===== src/rtl/dram_pattern_tester.sv =====
// SDRAM pattern tester: writes a selectable pattern over an address window, reads it back,
// compares every word, and reports errors, first failing address, passes and timeouts.
module dram_pattern_tester #(
    parameter int unsigned                DATA_WIDTH = 16,
    parameter int unsigned                ADDR_WIDTH = 24,
    parameter logic [ADDR_WIDTH-1:0]      ADDR_LAST  = 24'hFFFFFF,
    parameter int unsigned                ERR_WIDTH  = 16,
    parameter int unsigned                LED_WIDTH  = 8,
    parameter int unsigned                TIMEOUT    = 1023,
    parameter logic [DATA_WIDTH-1:0]      LFSR_SEED  = 16'hACE1,
    parameter logic [DATA_WIDTH-1:0]      LFSR_TAPS  = 16'hB400
) (
    input  logic                  clk,
    input  logic                  rst_n,
    input  logic [3:0]            mode_i,
    input  logic                  busy_i,
    input  logic                  rd_ready_i,
    input  logic [DATA_WIDTH-1:0] rd_data_i,
    output logic                  rd_enable_o,
    output logic                  wr_enable_o,
    output logic [DATA_WIDTH-1:0] wr_data_o,
    output logic [ADDR_WIDTH-1:0] addr_o,
    output logic [ERR_WIDTH-1:0]  err_count_o,
    output logic [ADDR_WIDTH-1:0] first_err_addr_o,
    output logic [7:0]            pass_count_o,
    output logic                  done_o,
    output logic [LED_WIDTH-1:0]  leds_o
);

    typedef enum logic [2:0] {
        S_IDLE, S_WR_REQ, S_WR_WAIT, S_RD_REQ, S_RD_WAIT, S_CHECK, S_PASS_END, S_DONE
    } state_t;

    localparam int unsigned TW = $clog2(TIMEOUT + 1);
    localparam int unsigned MW = ADDR_WIDTH + 32;

    state_t                  state_q, state_d;
    logic [ADDR_WIDTH-1:0]   addr_q, addr_d;
    logic [ADDR_WIDTH-1:0]   first_err_q, first_err_d;
    logic [DATA_WIDTH-1:0]   lfsr_q, lfsr_d;
    logic [DATA_WIDTH-1:0]   rd_data_q, rd_data_d;
    logic [ERR_WIDTH-1:0]    err_q, err_d;
    logic [7:0]              pass_q, pass_d;
    logic [3:0]              mode_q, mode_d;
    logic [TW-1:0]           tmo_q, tmo_d;
    logic                    tmo_flag_q, tmo_flag_d;
    logic                    err_seen_q, err_seen_d;
    logic                    pass_done_q, pass_done_d;
    logic [LED_WIDTH-1:0]    leds_q, leds_d;

    logic [DATA_WIDTH-1:0]            pattern, lfsr_next;
    logic [ADDR_WIDTH+DATA_WIDTH-1:0] addr_ext;
    logic [MW-1:0]                    walk_idx;
    logic                             addr_last, in_hs, tmo_hit, mismatch;

    // Expected word for the current address; shared by the write and the compare paths.
    always_comb begin
        addr_ext  = {{DATA_WIDTH{1'b0}}, addr_q};
        walk_idx  = MW'(addr_q) % MW'(DATA_WIDTH);
        lfsr_next = (lfsr_q >> 1) ^ (lfsr_q[0] ? LFSR_TAPS : '0);
        case (mode_q[1:0])
            2'd0:    pattern = addr_ext[DATA_WIDTH-1:0];
            2'd1:    pattern = DATA_WIDTH'(1) << walk_idx;
            2'd2:    pattern = {(DATA_WIDTH/2){2'b10}} ^ {DATA_WIDTH{addr_q[0]}};
            default: pattern = lfsr_q;
        endcase
        addr_last = (addr_q == ADDR_LAST);
        mismatch  = (rd_data_q != pattern);
        in_hs     = (state_q == S_WR_REQ) || (state_q == S_WR_WAIT) ||
                    (state_q == S_RD_REQ) || (state_q == S_RD_WAIT);
        tmo_hit   = in_hs && (tmo_q == TW'(TIMEOUT - 1));
    end

    always_comb begin
        state_d     = state_q;
        addr_d      = addr_q;
        first_err_d = first_err_q;
        lfsr_d      = lfsr_q;
        rd_data_d   = rd_data_q;
        err_d       = err_q;
        pass_d      = pass_q;
        mode_d      = mode_q;
        tmo_d       = in_hs ? tmo_q + TW'(1) : tmo_q;
        tmo_flag_d  = tmo_flag_q;
        err_seen_d  = err_seen_q;
        pass_done_d = pass_done_q;

        case (state_q)
            S_IDLE: begin
                mode_d  = mode_i;
                addr_d  = '0;
                lfsr_d  = LFSR_SEED;
                state_d = S_WR_REQ;
            end
            S_WR_REQ:  if (busy_i) state_d = S_WR_WAIT;
            S_WR_WAIT: begin
                if (!busy_i) begin
                    if (addr_last) begin
                        state_d = S_RD_REQ;
                        addr_d  = '0;
                        lfsr_d  = LFSR_SEED;
                    end else begin
                        state_d = S_WR_REQ;
                        addr_d  = addr_q + ADDR_WIDTH'(1);
                        lfsr_d  = lfsr_next;
                    end
                end
            end
            S_RD_REQ:  if (busy_i) state_d = S_RD_WAIT;
            S_RD_WAIT: begin
                if (rd_ready_i) begin
                    rd_data_d = rd_data_i;
                    state_d   = S_CHECK;
                end
            end
            S_CHECK: begin
                lfsr_d = lfsr_next;
                if (mismatch) begin
                    err_d = (&err_q) ? err_q : err_q + ERR_WIDTH'(1);
                    if (!err_seen_q) begin
                        first_err_d = addr_q;
                        err_seen_d  = 1'b1;
                    end
                end
                if (mismatch && mode_q[3]) begin
                    state_d = S_DONE;
                end else if (addr_last) begin
                    state_d = S_PASS_END;
                end else begin
                    state_d = S_RD_REQ;
                    addr_d  = addr_q + ADDR_WIDTH'(1);
                end
            end
            S_PASS_END: begin
                pass_d      = pass_q + 8'd1;
                pass_done_d = 1'b1;
                state_d     = mode_q[2] ? S_IDLE : S_DONE;
            end
            default: state_d = S_DONE;
        endcase

        // A stalled controller overrides whatever handshake progress was computed above.
        if (tmo_hit) begin
            state_d    = S_DONE;
            tmo_flag_d = 1'b1;
        end
        if ((state_d == S_WR_REQ || state_d == S_RD_REQ) && state_d != state_q) tmo_d = '0;

        leds_d    = LED_WIDTH'(err_d) << 4;
        leds_d[0] = (state_d != S_DONE);
        leds_d[1] = pass_done_d && (err_d == '0);
        leds_d[2] = (err_d != '0);
        leds_d[3] = tmo_flag_d;
    end

    always_ff @(posedge clk or negedge rst_n) begin
        if (!rst_n) begin
            state_q     <= S_IDLE;
            addr_q      <= '0;
            first_err_q <= '0;
            lfsr_q      <= LFSR_SEED;
            rd_data_q   <= '0;
            err_q       <= '0;
            pass_q      <= '0;
            mode_q      <= '0;
            tmo_q       <= '0;
            tmo_flag_q  <= 1'b0;
            err_seen_q  <= 1'b0;
            pass_done_q <= 1'b0;
            leds_q      <= '0;
        end else begin
            state_q     <= state_d;
            addr_q      <= addr_d;
            first_err_q <= first_err_d;
            lfsr_q      <= lfsr_d;
            rd_data_q   <= rd_data_d;
            err_q       <= err_d;
            pass_q      <= pass_d;
            mode_q      <= mode_d;
            tmo_q       <= tmo_d;
            tmo_flag_q  <= tmo_flag_d;
            err_seen_q  <= err_seen_d;
            pass_done_q <= pass_done_d;
            leds_q      <= leds_d;
        end
    end

    assign wr_enable_o      = (state_q == S_WR_REQ);
    assign rd_enable_o      = (state_q == S_RD_REQ);
    assign wr_data_o        = wr_enable_o ? pattern : '0;
    assign addr_o           = addr_q;
    assign err_count_o      = err_q;
    assign first_err_addr_o = first_err_q;
    assign pass_count_o     = pass_q;
    assign done_o           = (state_q == S_DONE);
    assign leds_o           = leds_q;

endmodule


===== config.mk =====
export PLATFORM = asap7
export DESIGN_NAME = dram_pattern_tester
export DESIGN_NICKNAME = d
export VERILOG_FILES = /design/src/rtl/dram_pattern_tester.sv
export SDC_FILE = /design/constraint.sdc
export NUM_CORES = 1
export LEC_CHECK = 0
export BUFFER_PORTS_ARGS = -buffer_cell BUFx3_ASAP7_75t_R
export CORE_UTILIZATION = 63
export CORNER = TC
export CTS_BUF_LIST = BUFx16f_ASAP7_75t_R
export CTS_CLUSTER_SIZE = 28
export DETAILED_ROUTE_END_ITERATION = 12
export PLACE_DENSITY_LB_ADDON = 0.1
export SLEW_MARGIN = 30
export SYNTH_ARGS = -nofsm -noshare
export SYNTH_HDL_FRONTEND = slang
export SYNTH_SLANG_ARGS = --single-unit

===== constraint.sdc =====
# times in ps, capacitances in fF
create_clock -name clk -period 1030 [get_ports clk]
set_clock_uncertainty 5 [all_clocks]
set_input_delay 206 -clock clk [delete_from_list [all_inputs] [get_ports clk]]
set_output_delay 206 -clock clk [all_outputs]
set_load 1 [all_outputs]

== Word level (Yosys, flattened, before mapping) ==
Index checks and enable logic that the tools add are counted.
Widths: inputs -> output; s select.

* Bits in registers: 132
* Output and inout port bits: 99
* Word-level logic and storage cells: 88
* Bits of input ports: 24

* Shifts and indexed selects: 1
* Reduce and logical (&&, ||, !) cells: 20
* Equality and inequality tests: 19
* Bitwise operators: 3
* Multiplexer cells: 28
* Add/subtract/negate cells: 4

{| class="wikitable"
|+ Operators with widths
! kind !! count
|-
| $mux 16 || 7
|-
| $mux 24 || 4
|-
| $pmux 16 s3 || 2
|-
| $pmux 24 s3 || 1
|-
| $add 24x1->24 const B || 1
|-
| $eq 24x24->1 const B || 1
|-
| $mux 3 || 8
|-
| $pmux 3 s7 || 1
|-
| $mux 10 || 2
|-
| $add 16x1->16 const B || 1
|-
| $logic_not 16->1 || 1
|-
| $ne 16x16->1 || 1
|-
| $reduce_and 16->1 || 1
|-
| $reduce_bool 16->1 || 1
|-
| $shl 1x4->16 const A || 1
|-
| $xor 15x16->16 || 1
|-
| $eq 3x3->1 const B || 4
|-
| $add 10x1->10 const B || 1
|-
| $eq 10x10->1 const B || 1
|-
| $eq 3x2->1 const B || 3
|-
| $add 8x1->8 const B || 1
|-
| $not 8->8 || 1
|-
| $eq 3x1->1 const B || 2
|-
| $ne 2x2->1 const B || 3
|-
| 16 further kinds || 25
|}

== Longest topological paths before layout ==
Gate-level depths: netlist of the first run.

* Depth after elaboration: 11
* Depth in mapped cells: 14
* Gate-level depth less buffers: 11

== Least setup slack after synthesis of the first run ==
No wires, ideal clock.

* Kind: reg2reg
* Start: reg addr_q[3] (netlist: addr_o[3])
* End: reg tmo_q[3]
* Setup slack: 506.3 ps
* Path buffers: 2
* Stages on the path, launching flop included: 14
* Arrival: 510.4 ps
* Clock period less this slack: 523.7 ps
* Required time: 1,016.7 ps
* Library setup time: 8.3 ps
* Cells stage by stage: DFFASRHQNx1 BUFx3 OR5x1 OR3x1 OR4x1 OR4x1 OR2x2 OR4x1 OR2x2 OA21x2 AO22x1 OR3x1 BUFx6f AND3x4

* Word-level cells in the longest chain between the ends: 11
* Elaborated cells between the ends (all ways): 18
* Those cells by class: eq/ne (5); shift (1); mux (8); reduce/logical (4)

{| class="wikitable"
|+ RTL lines
! item !! RTL line !! RTL
|-
| start, declared || 38 || <nowiki>logic [ADDR_WIDTH-1:0] addr_q, addr_d;</nowiki>
|-
| start signal, assigned || 173 || <nowiki>addr_q <= addr_d;</nowiki>
|-
| $shl 1x4->16 || 63 || <nowiki>2'd1: pattern = DATA_WIDTH'(1) << walk_idx;</nowiki>
|-
| $pmux 16 s3 || 61 || <nowiki>case (mode_q[1:0])</nowiki>
|-
| $ne 16x16->1 || 68 || <nowiki>mismatch = (rd_data_q != pattern);</nowiki>
|-
| $logic_and 1x1->1 || 125 || <nowiki>if (mismatch && mode_q[3]) begin</nowiki>
|-
| $mux 3 || 125 ||
|-
| $pmux 3 s7 * || 88 || <nowiki>case (state_q)</nowiki>
|-
| $mux 3 * || 143 || <nowiki>if (tmo_hit) begin</nowiki>
|-
| $eq 3x1->1 / $eq 3x2->1 (equally long branches) || 147 || <nowiki>if ((state_d == S_WR_REQ || state_d == S_RD_REQ) && state_d != state_q) tmo_d = '0;</nowiki>
|-
| $logic_or 1x1->1 || 147 ||
|-
| $logic_and 1x1->1 * || 147 ||
|-
| $mux 10 / $reduce_bool 2->1 (equally long branches) || -- ||
|-
| end signal, assigned || 180 || <nowiki>tmo_q <= tmo_d;</nowiki>
|-
| end, declared || 45 || <nowiki>logic [TW-1:0] tmo_q, tmo_d;</nowiki>
|}

Mark *: on every way between the ends. The rest lies on a longest branch, timed or not.
A chain may end at the register's enable or synchronous reset.

== Final worst setup path of the first run ==
* Start: reg mode_q[0]
* End: reg leds_q[1] (netlist: leds_o[1])

* Word-level cells in the longest chain between the ends: 7
* Elaborated cells between the ends (all ways): 9
* Those cells by class: eq/ne (3); mux (3); reduce/logical (3)

{| class="wikitable"
|+ RTL lines
! item !! RTL line !! RTL
|-
| start, declared || 44 || <nowiki>logic [3:0] mode_q, mode_d;</nowiki>
|-
| start signal, assigned || 179 || <nowiki>mode_q <= mode_d;</nowiki>
|-
| $eq 2x2->1 (tied with other cells) || 61 ||
|-
| $pmux 16 s3 * || 61 ||
|-
| $ne 16x16->1 * || 68 ||
|-
| $mux 16 * || 118 || <nowiki>if (mismatch) begin</nowiki>
|-
| $mux 16 * || 88 ||
|-
| $logic_not 16->1 * || 151 || <nowiki>leds_d[1] = pass_done_d && (err_d == '0);</nowiki>
|-
| $logic_and 1x1->1 * || 151 ||
|-
| via leds_d[1] || 49 || <nowiki>logic [LED_WIDTH-1:0] leds_q, leds_d;</nowiki>
|-
| end signal, assigned || 184 || <nowiki>leds_q <= leds_d;</nowiki>
|-
| end, declared || 49 ||
|}

The timed path passes the listed nets; every way through them passes the cells marked *.

==> results of run 1 <==
cells by family (layout without fill, tap and decap cells):
logic type,after synthesis,count (layout),share of synthesized area [%]
buf+inv,158,275,7.84
compound gates,210,210,21.5
xor+xnor,20,20,2.95
other cells,1,127,0.0402
flops,127,127,44.2
simple gates,270,270,23.5
per-layer routing:
| metal | vias up | routed length (um) |
|---|---|---|
| M2 | 4479 | 780 |
| M4 | 120 | 329 |
| M5 | 0 | 83 |
| M1 | 3010 | - |
| M6 | 0 | 0 |
| M7 | - | 0 |
| M3 | 752 | 1090 |
worst min path at each step:
stage | start | end | cells after the start
2_1_floorplan | pass_done_q | pass_done_q | 1
3_3_place_gp | pass_done_q | pass_done_q | 1
6_report | pass_done_q | pass_done_q | 1
5_1_grt | pass_done_q | pass_done_q | 1
4_1_cts | pass_done_q | pass_done_q | 1
3_5_place_dp | pass_done_q | pass_done_q | 1
placed cells by master, fill, tap and decap left out, types with 3 or more instances in the layout:
cell,n
OR3x1,42
TIEHIx1,127
OR2x2,23
AO22x1,8
BUFx16f,19
AOI21x1,5
OR5x1,8
OA21x2,62
AND4x1,12
AND3x1,23
AO32x1,8
XNOR2x2,15
OAI22x1,4
INVx2,9
INVx1,109
BUFx3,123
AO221x1,7
NOR3x1,3
NAND2x1,45
NOR2x1,38
AND2x2,44
XOR2x2,5
DFFASRHQNx1,127
OAI21x1,29
BUFx6f,4
AO222x2,3
AND3x4,7
AOI22x1,7
AO21x1,49
OR4x1,19
OA211x2,22
INVx4,3
sequential cells by signal (all words and copies together) (netlist names), 3 cells and up:
name and flops:
lfsr_q 16, first_err_addr_o 24, pass_count_o 8, state_q 3, rd_data_q 16, mode_q 4, err_count_o 13, tmo_q 10
addr_o 24, leds_o 7
metrics by stage:
step	worst slack, ps	area, sq um	cells	hold WS, ps	power (mW)
after detailed placement	317	125	1087	48.9	0.584
after CTS	318	132	1119	49.2	0.776
final	322	133	1125	49.3	0.781
after floorplan	506	114	912	46.8	0.518
after global routing	313	133	1125	51.8	0.804
after global placement	329	124	1085	49.1	0.580
critical path, cell delays in order (launching register included):
cell and delay [ps]:
DFFASRHQNx1 134, NOR2x1 105, AO32x1 59, OR5x1 44, OR4x1 38, OR5x1 55, OAI21x1 88, OA211x2 54
OR2x2 20, AND4x1 37, AND4x1 32
layout make-up:
class | count | area, sq um
clock buffer | 17 | 5.45
clock inverter | 15 | 1.40
sequential | 127 | 48.1
timing repair buffer | 131 | 12.5
tie | 127 | 5.55
tap | 96 | 2.80
multi-input combinational | 500 | 52.2
inverter | 112 | 4.94
fill | 859 | 37.1
power groups by stage:
stage | logic (mW) | registers (mW) | clock network (mW)
floorplan | 0.294 | 0.223 | 0
global placement | 0.333 | 0.247 | 0
detailed placement | 0.337 | 0.247 | 0
CTS | 0.339 | 0.245 | 0.192
global route | 0.362 | 0.246 | 0.197
finish | 0.347 | 0.243 | 0.191
==> flow_summary.yaml, run 1 <==
logic_synthesis:
  synth.area.top_cells: "DFFASRHQNx1, OA21x2, INVx1"
  ys.warnings.count: 1
  syn_inst: 786
  avgSynthCellArea_sq_um: 0.139
  ys_seq_area_share_pct: 44.2
  yosysTopAreaCell: "DFFASRHQNx1"
  synth-seq-cells: 127
  synthArstFlopShare_pct: 100
  ys.flop_type: "DFFASRHQNx1"
  post-synth-top-count-cell: "DFFASRHQNx1"
  synth.distinct_cells: 39
  synth_top_area_share_pct: 44.2
  yosys-top-cells-count: "DFFASRHQNx1, INVx1, OA21x2"
  syn_area_sq_um: 109
timing:
  post-route-period-util_pct: 68.8
  setup_tns_ps: 0
  relSlewSlack_pct: 38.2
  setup_viol: 0
  rsz0062_at_grt: "false"
  fmax_mhz: 1410
  slew_violations: 0
  worstMarginPinSlew_ps: 198
  finalHoldViolations: 0
  fin_crit_ps: 708
power:
  seq_power_share_pct: 31.1
  power_density_nw_per_um2: 5870
  internal-power_mw: 0.486
  p_leak_nw: 110
  pwr-share-clk_pct: 24.5
  p_sw_mw: 0.295
  p_comb_share_pct: 44.4
  swShare_pct: 37.8
  irDropWorstVdd_mv: 2.37
layout:
  layout-drive-gt1-share_pct: 34.3
  nets: 1040
  fin_util_pct: 78.2
  antenna_cells: 0
  syn_to_final_growth_pct: 22.1
drt:
  route.vias.total: 8361
  first_pass_iters: 4
  routed_wl_um: 2290
  ant_nets: 0
  wl_per_cell_um: 2.03
  via_per_inst: 7.43
  drt_iter0_markers: 286
  drc_errors: 0
critical_path:
  path_max_fanout: 29
  regToRegEndpoint: "leds_o[1]"
  crit_required_ps: 1064
  critPathLaunch: "mode_q[0]"
  end_kind: "register"
  crit_path_start_kind: "register"
  crit_path_end: "leds_o[1]"
  criticalPathCategory: "register to register"
  reg2regPathDepth: 10
  r2r_setup_slack_ps: 322
  arrival_ps: 743
  r2r-start: "mode_q[0]"
die:
  die_w_um: 15.1
  dieArea_sq_um: 229
  rows: 48
  core-area_sq_um: 170
  die_h_um: 15.1
  io_pins: 123
  initial_core_util_pct: 64.0
place:
  gp_congestion: 0.618
  dp_hpwl_um: 1690
  portBuffers: 122
clock_tree:
  htree_num_levels: 4
  clk_latency_ps: 62
  clkTransAtPathRegs_ps: 11
  postCtsSetupRepairBufs: 0
  cts_buffers: 17
  hold_buffers: 0
  clk_path_buf_depth: 2
  clkSinkCount: 127
  cts_tree: "done"
  cts_resized: 0
  root_buffer: "BUFx16f"
global_route:
  grt_pass1_wl_um: 3620
  grt_pass1_vias: 7300
  grt_util_m3_pct: 23.3
  grt_use_m4_pct: 3.92
  busiest_layer: "M2"
  grt_max_degree: 76
  grt_usage_pct: 12.1
  grt_overflow: 0
  grtUsagem2_pct: 29.1
status:
  status: "complete, no violations"
job:
  cap_violations: 0
worst_hold_path:
  hold_path_class: "register to register"
Note: power is estimated with default switching activity, not from simulation.
==> inputs of run 2 (changes only) <==
--- a/config.mk
+++ b/config.mk
@@ -6,7 +6,7 @@
 export NUM_CORES = 1
 export LEC_CHECK = 0
 export BUFFER_PORTS_ARGS = -buffer_cell BUFx3_ASAP7_75t_R
-export CORE_UTILIZATION = 63
+export CORE_UTILIZATION = 53
 export CORNER = TC
 export CTS_BUF_LIST = BUFx16f_ASAP7_75t_R
 export CTS_CLUSTER_SIZE = 28
==> constraint.sdc (replaced) <==
# times in ps, capacitances in fF
create_clock -name clk -period 590 [get_ports clk]
set_clock_uncertainty 5 [all_clocks]
set_input_delay 118 -clock clk [delete_from_list [all_inputs] [get_ports clk]]
set_output_delay 118 -clock clk [all_outputs]
set_load 1 [all_outputs]
==> flow_summary.yaml, run 2 (same netlist as run 1, synthesis figures left out) <==
drt:
  route.vias.total: 8262
  via_per_inst: 7.23
  wl_per_cell_um: 2.03
  ant_nets: 0
  routed_wl_um: 2320
  drc_errors: 0
  first_pass_iters: 4
  drt_iter0_markers: 208
clock_tree:
  clkSinkCount: 127
  clkTransAtPathRegs_ps: 12
  clk_path_buf_depth: 2
  cts_buffers: 17
  postCtsSetupRepairBufs: 0
  htree_num_levels: 4
  clk_latency_ps: 59
  root_buffer: "BUFx16f"
  cts_tree: "done"
global_route:
  grt_overflow: 0
  grt_pass1_wl_um: 3680
  grt_pass1_vias: 7268
  grt_usage_pct: 10.7
  grt_max_degree: 79
die:
  die_w_um: 16.3
  rows: 52
  io_pins: 123
  die_h_um: 16.3
  core-area_sq_um: 200
  dieArea_sq_um: 267
  initial_core_util_pct: 54.4
layout:
  antenna_cells: 0
  layout-drive-gt1-share_pct: 35.2
  fin_area_sq_um: 134
  nets: 1050
  final_common_cell: "BUFx3"
  fin_util_pct: 67.0
  layout_common_cells: "BUFx3, DFFASRHQNx1, TIEHIx1"
  syn_to_final_growth_pct: 23.0
power:
  finalPower_mw: 1.38
  internal-power_mw: 0.855
  p_sw_mw: 0.523
  p_leak_nw: 111
  seq_power_share_pct: 29.8
  p_comb_share_pct: 45.3
  pwr-share-clk_pct: 24.9
  swShare_pct: 37.9
  irDropWorstVdd_mv: 3.68
  power_density_nw_per_um2: 10300
job:
  cap_violations: 0
critical_path:
  reg2regPathDepth: 11
  crit_cells: 11
  crit_required_ps: 635
  end_kind: "register"
  path_max_fanout: 10
  critical_path_buf_inv_count: 1
  cpMaxStageDelayCell: "DFFASRHQNx1"
  arrival_ps: 621
  max_stage_delay_ps: 75
  crit_path_start_kind: "register"
  path_cells: "INVx1 > AND4x1 > AO32x1 > OR5x1 > OR4x1 > OR5x1 > OA21x2 > OA21x2 > OR3x2 > OR3x2 > AND3x4"
  criticalPathCategory: "register to register"
  path_delay_family: "simple AND/OR/NAND/NOR gates"
timing:
  fmax_mhz: 1740
  rsz0062_at_grt: "false"
  finalHoldViolations: 0
  worstMarginPinSlew_ps: 169
  relSlewSlack_pct: 47.3
  post-route-period-util_pct: 97.6
  fin_crit_ps: 576
  setup_viol: 0
  slew_violations: 0
worst_hold_path:
  hold_path_class: "register to register"
  whs_path_depth: 1
place:
  portBuffers: 122
  gp_congestion: 0.629
  placed_cell_area_sq_um: 127
  dp_hpwl_um: 1750
status:
  status: "complete, no violations"
==> run 2: cell types whose count changed in the layout (fill, tap and decap cells not counted), moves of 2 or more <==
cell,before,now
BUFx12f,2,0
OR3x2,1,3
OR3x1,42,40
BUFx6f,4,8
BUFx16f,19,17
INVx6,1,3
BUFx3,123,132
INVx2,9,5
==> run 2: layer usage <==
metal	vias up	global-route usage (%)	share of wire, %	wire, um
M1	3030	-	-	-
M2	4490	26.1	37	850
M3	632	20.6	48	1110
M4	106	3.08	12	271
M5	2	3.09	3.6	83
M6	2	0	0	0
M7	-	0	0	0
==> run 2: layout make-up <==
type | count | area (sq um)
fillers | 1109 | 66.1
inverters | 112 | 4.94
repair buffers | 141 | 12.8
clock buffers | 17 | 5.45
multi-input cells | 500 | 52.3
clock inverters | 15 | 1.79
tie cells | 127 | 5.55
flip-flops and latches | 127 | 48.1
well taps | 104 | 3.03
==> run 2: what timing repair did <==
action,4_1_cts,5_1_grt
gates cloned,0,0
pin swaps,0,0
endpoints found under the setup margin,1,11
gates resized for setup,1,2
hold buffers,0,0
==> run 2: through the flow <==
stage / worst slack (ps) / hold slack [ps] / setup TNS [ps] / std cells
CTS: 3.74 / 48.2 / 0 / 1143
global route: 1.78 / 51.8 / 0 / 1143
floorplan: 66.3 / 46.8 / 0 / 912
finish: 14.1 / 50.5 / 0 / 1143
detailed placement: -0.433 / 50.0 / -2.41 / 1111
global placement: 5.82 / 48.8 / 0 / 1108
==> run 2: path summary, 6_finish.rpt <==
check / startpoint / endpoint / slack (ps)
min reg2reg: pass_done_q / pass_done_q / 50
min: pass_done_q / pass_done_q / 50
min in group asynchronous: rst_n / err_count_o[11] / 69
max in group asynchronous: rst_n / leds_o[3] / 396
max: addr_o[0] / tmo_q[8] / 14
max reg2reg: addr_o[0] / tmo_q[8] / 14
==> run 2: power groups by stage <==
| stage | combinational (mW) | sequential, mW | clock, mW |
|---|---|---|---|
| after floorplan | 0.514 | 0.390 | 0 |
| after global placement | 0.616 | 0.412 | 0 |
| after detailed placement | 0.619 | 0.413 | 0 |
| after CTS | 0.623 | 0.410 | 0.347 |
| after global routing | 0.653 | 0.416 | 0.356 |
| final | 0.624 | 0.410 | 0.344 |
==> inputs of run 3 (changes only) <==
--- a/config.mk
+++ b/config.mk
@@ -11,7 +11,7 @@
 export CTS_BUF_LIST = BUFx16f_ASAP7_75t_R
 export CTS_CLUSTER_SIZE = 28
 export DETAILED_ROUTE_END_ITERATION = 12
-export PLACE_DENSITY_LB_ADDON = 0.1
+export PLACE_DENSITY = 0.79
 export SLEW_MARGIN = 30
 export SYNTH_ARGS = -nofsm -noshare
 export SYNTH_HDL_FRONTEND = slang
==> flow_summary.yaml, run 3 (same netlist as run 1, synthesis figures left out) <==
status:
  status: "complete, no violations"
place:
  gp_congestion: 0.614
  dp_hpwl_um: 1760
  portBuffers: 122
drt:
  route.vias.total: 8208
  drt_iter0_markers: 223
  wl_per_cell_um: 2.07
  first_pass_iters: 4
  drc_errors: 0
  ant_nets: 0
  routed_wl_um: 2360
  via_per_inst: 7.19
critical_path:
  path_max_fanout: 10
  r2r_setup_slack_ps: 13
  path_cells: "AND2x2 > AND5x1 > NOR3x1 > OR5x1 > OR4x1 > OR5x1 > OA21x2 > OA21x2 > OR3x2 > OR3x2 > AND3x4"
  cpMaxStageDelayCell: "DFFASRHQNx1"
  r2r-start: "addr_o[2]"
  max_stage_delay_ps: 80
  arrival_ps: 621
  crit_required_ps: 635
  regToRegEndpoint: "tmo_q[4]"
  crit_path_end: "tmo_q[4]"
  crit_path_start_kind: "register"
  criticalPathCategory: "register to register"
  reg2regPathDepth: 11
  end_kind: "register"
  critPathLaunch: "addr_o[2]"
clock_tree:
  clkSinkCount: 127
  hold_buffers: 0
  cts_tree: "done"
  cts_buffers: 17
  clk_path_buf_depth: 2
  clk_latency_ps: 59
  clkTransAtPathRegs_ps: 12
  root_buffer: "BUFx16f"
  htree_num_levels: 4
timing:
  worstMarginPinSlew_ps: 206
  rsz0062_at_grt: "false"
  finalHoldViolations: 0
  fin_crit_ps: 577
  setup_viol: 0
  post-route-period-util_pct: 97.7
  slew_violations: 0
  fmax_mhz: 1730
  hold-worst-slack_ps: 48.9
  setup_tns_ps: 0
  relSlewSlack_pct: 35.5
die:
  die_w_um: 16.3
  core-area_sq_um: 200
  rows: 52
  initial_core_util_pct: 54.4
  io_pins: 123
  dieArea_sq_um: 267
  die_h_um: 16.3
power:
  power_density_nw_per_um2: 10200
  irDropWorstVdd_mv: 3.67
  p_leak_nw: 110
layout:
  syn_to_final_growth_pct: 22.6
  layout-drive-gt1-share_pct: 35.0
  final_common_cell: "BUFx3"
  fillCellCount: 1068
  layout_common_cells: "BUFx3, DFFASRHQNx1, TIEHIx1"
  antenna_cells: 0
  nets: 1049
global_route:
  grt_max_degree: 67
  grt_overflow: 0
  grt_usage_pct: 10.9
  grt_pass1_vias: 7597
  grt_pass1_wl_um: 3770
worst_hold_path:
  hold_path_class: "register to register"
job:
  cap_violations: 0
==> run 3: report_power, final <==
part	switching, mW	internal, mW	total (mW)
logic	0.309	0.314	0.623
registers	0.0822	0.330	0.413
clock network	0.126	0.206	0.332
total	0.517	0.850	1.37
==> run 3: what timing repair did <==
action,CTS,global route
setup buffers,0,1
setup endpoints to repair,7,5
gates resized for setup,1,1
pin swaps,0,0
==> run 3: critical path: cells and delay by family (launching register included) <==
kind             cells  cell delay (ps)
flip-flops           1               80
AO/OA/AOI/OAI        2               76
AND/OR/NAND/NOR      9              399
==> run 3: metal layers <==
layer	routed length, um	vias to the layer above	part of all wire (%)	global-route usage, %
M7	0	-	0	0
M6	0	0	0	0
M5	87	2	3.7	3.42
M4	295	94	12	3.17
M3	1150	643	49	21.2
M2	827	4442	35	25.9
M1	-	3027	-	-
==> run 3: how the worst min path moves through the flow <==
stage	startpoint	endpoint	slack (ps)	cells after the start
2_1_floorplan	pass_done_q	pass_done_q	47	1
3_3_place_gp	pass_done_q	pass_done_q	48	1
3_5_place_dp	pass_done_q	pass_done_q	48	1
4_1_cts	pass_done_q	pass_done_q	49	1
5_1_grt	pass_done_q	pass_done_q	49	1
6_report	pass_done_q	pass_done_q	49	1
==> run 3: stage by stage <==
| step | util (%) | instance area, sq um | setup WS (ps) | total power [mW] | cells |
|---|---|---|---|---|---|
| after floorplan | - | 114 | 66.3 | 0.904 | 912 |
| after global placement | 63.1 | 126 | 13.4 | 1.03 | 1109 |
| after detailed placement | 63.1 | 126 | 1.22 | 1.03 | 1109 |
| after CTS | 66.6 | 133 | 5.81 | 1.37 | 1140 |
| after global routing | 66.7 | 133 | 6.23 | 1.41 | 1141 |
| final | 66.7 | 133 | 13.3 | 1.37 | 1141 |
==> run 3: area by class of cell <==
type	count	area, sq um	share of cell area [%]
Sequential cell	127	48.1	36.1
Multi-Input combinational cell	500	52.2	39.1
Inverter	112	4.94	3.70
Clock inverter	14	1.55	1.16
Timing Repair Buffer	140	12.6	9.45
Clock buffer	17	5.45	4.08
Tap cell	104	3.03	2.27
Tie cell	127	5.55	4.16
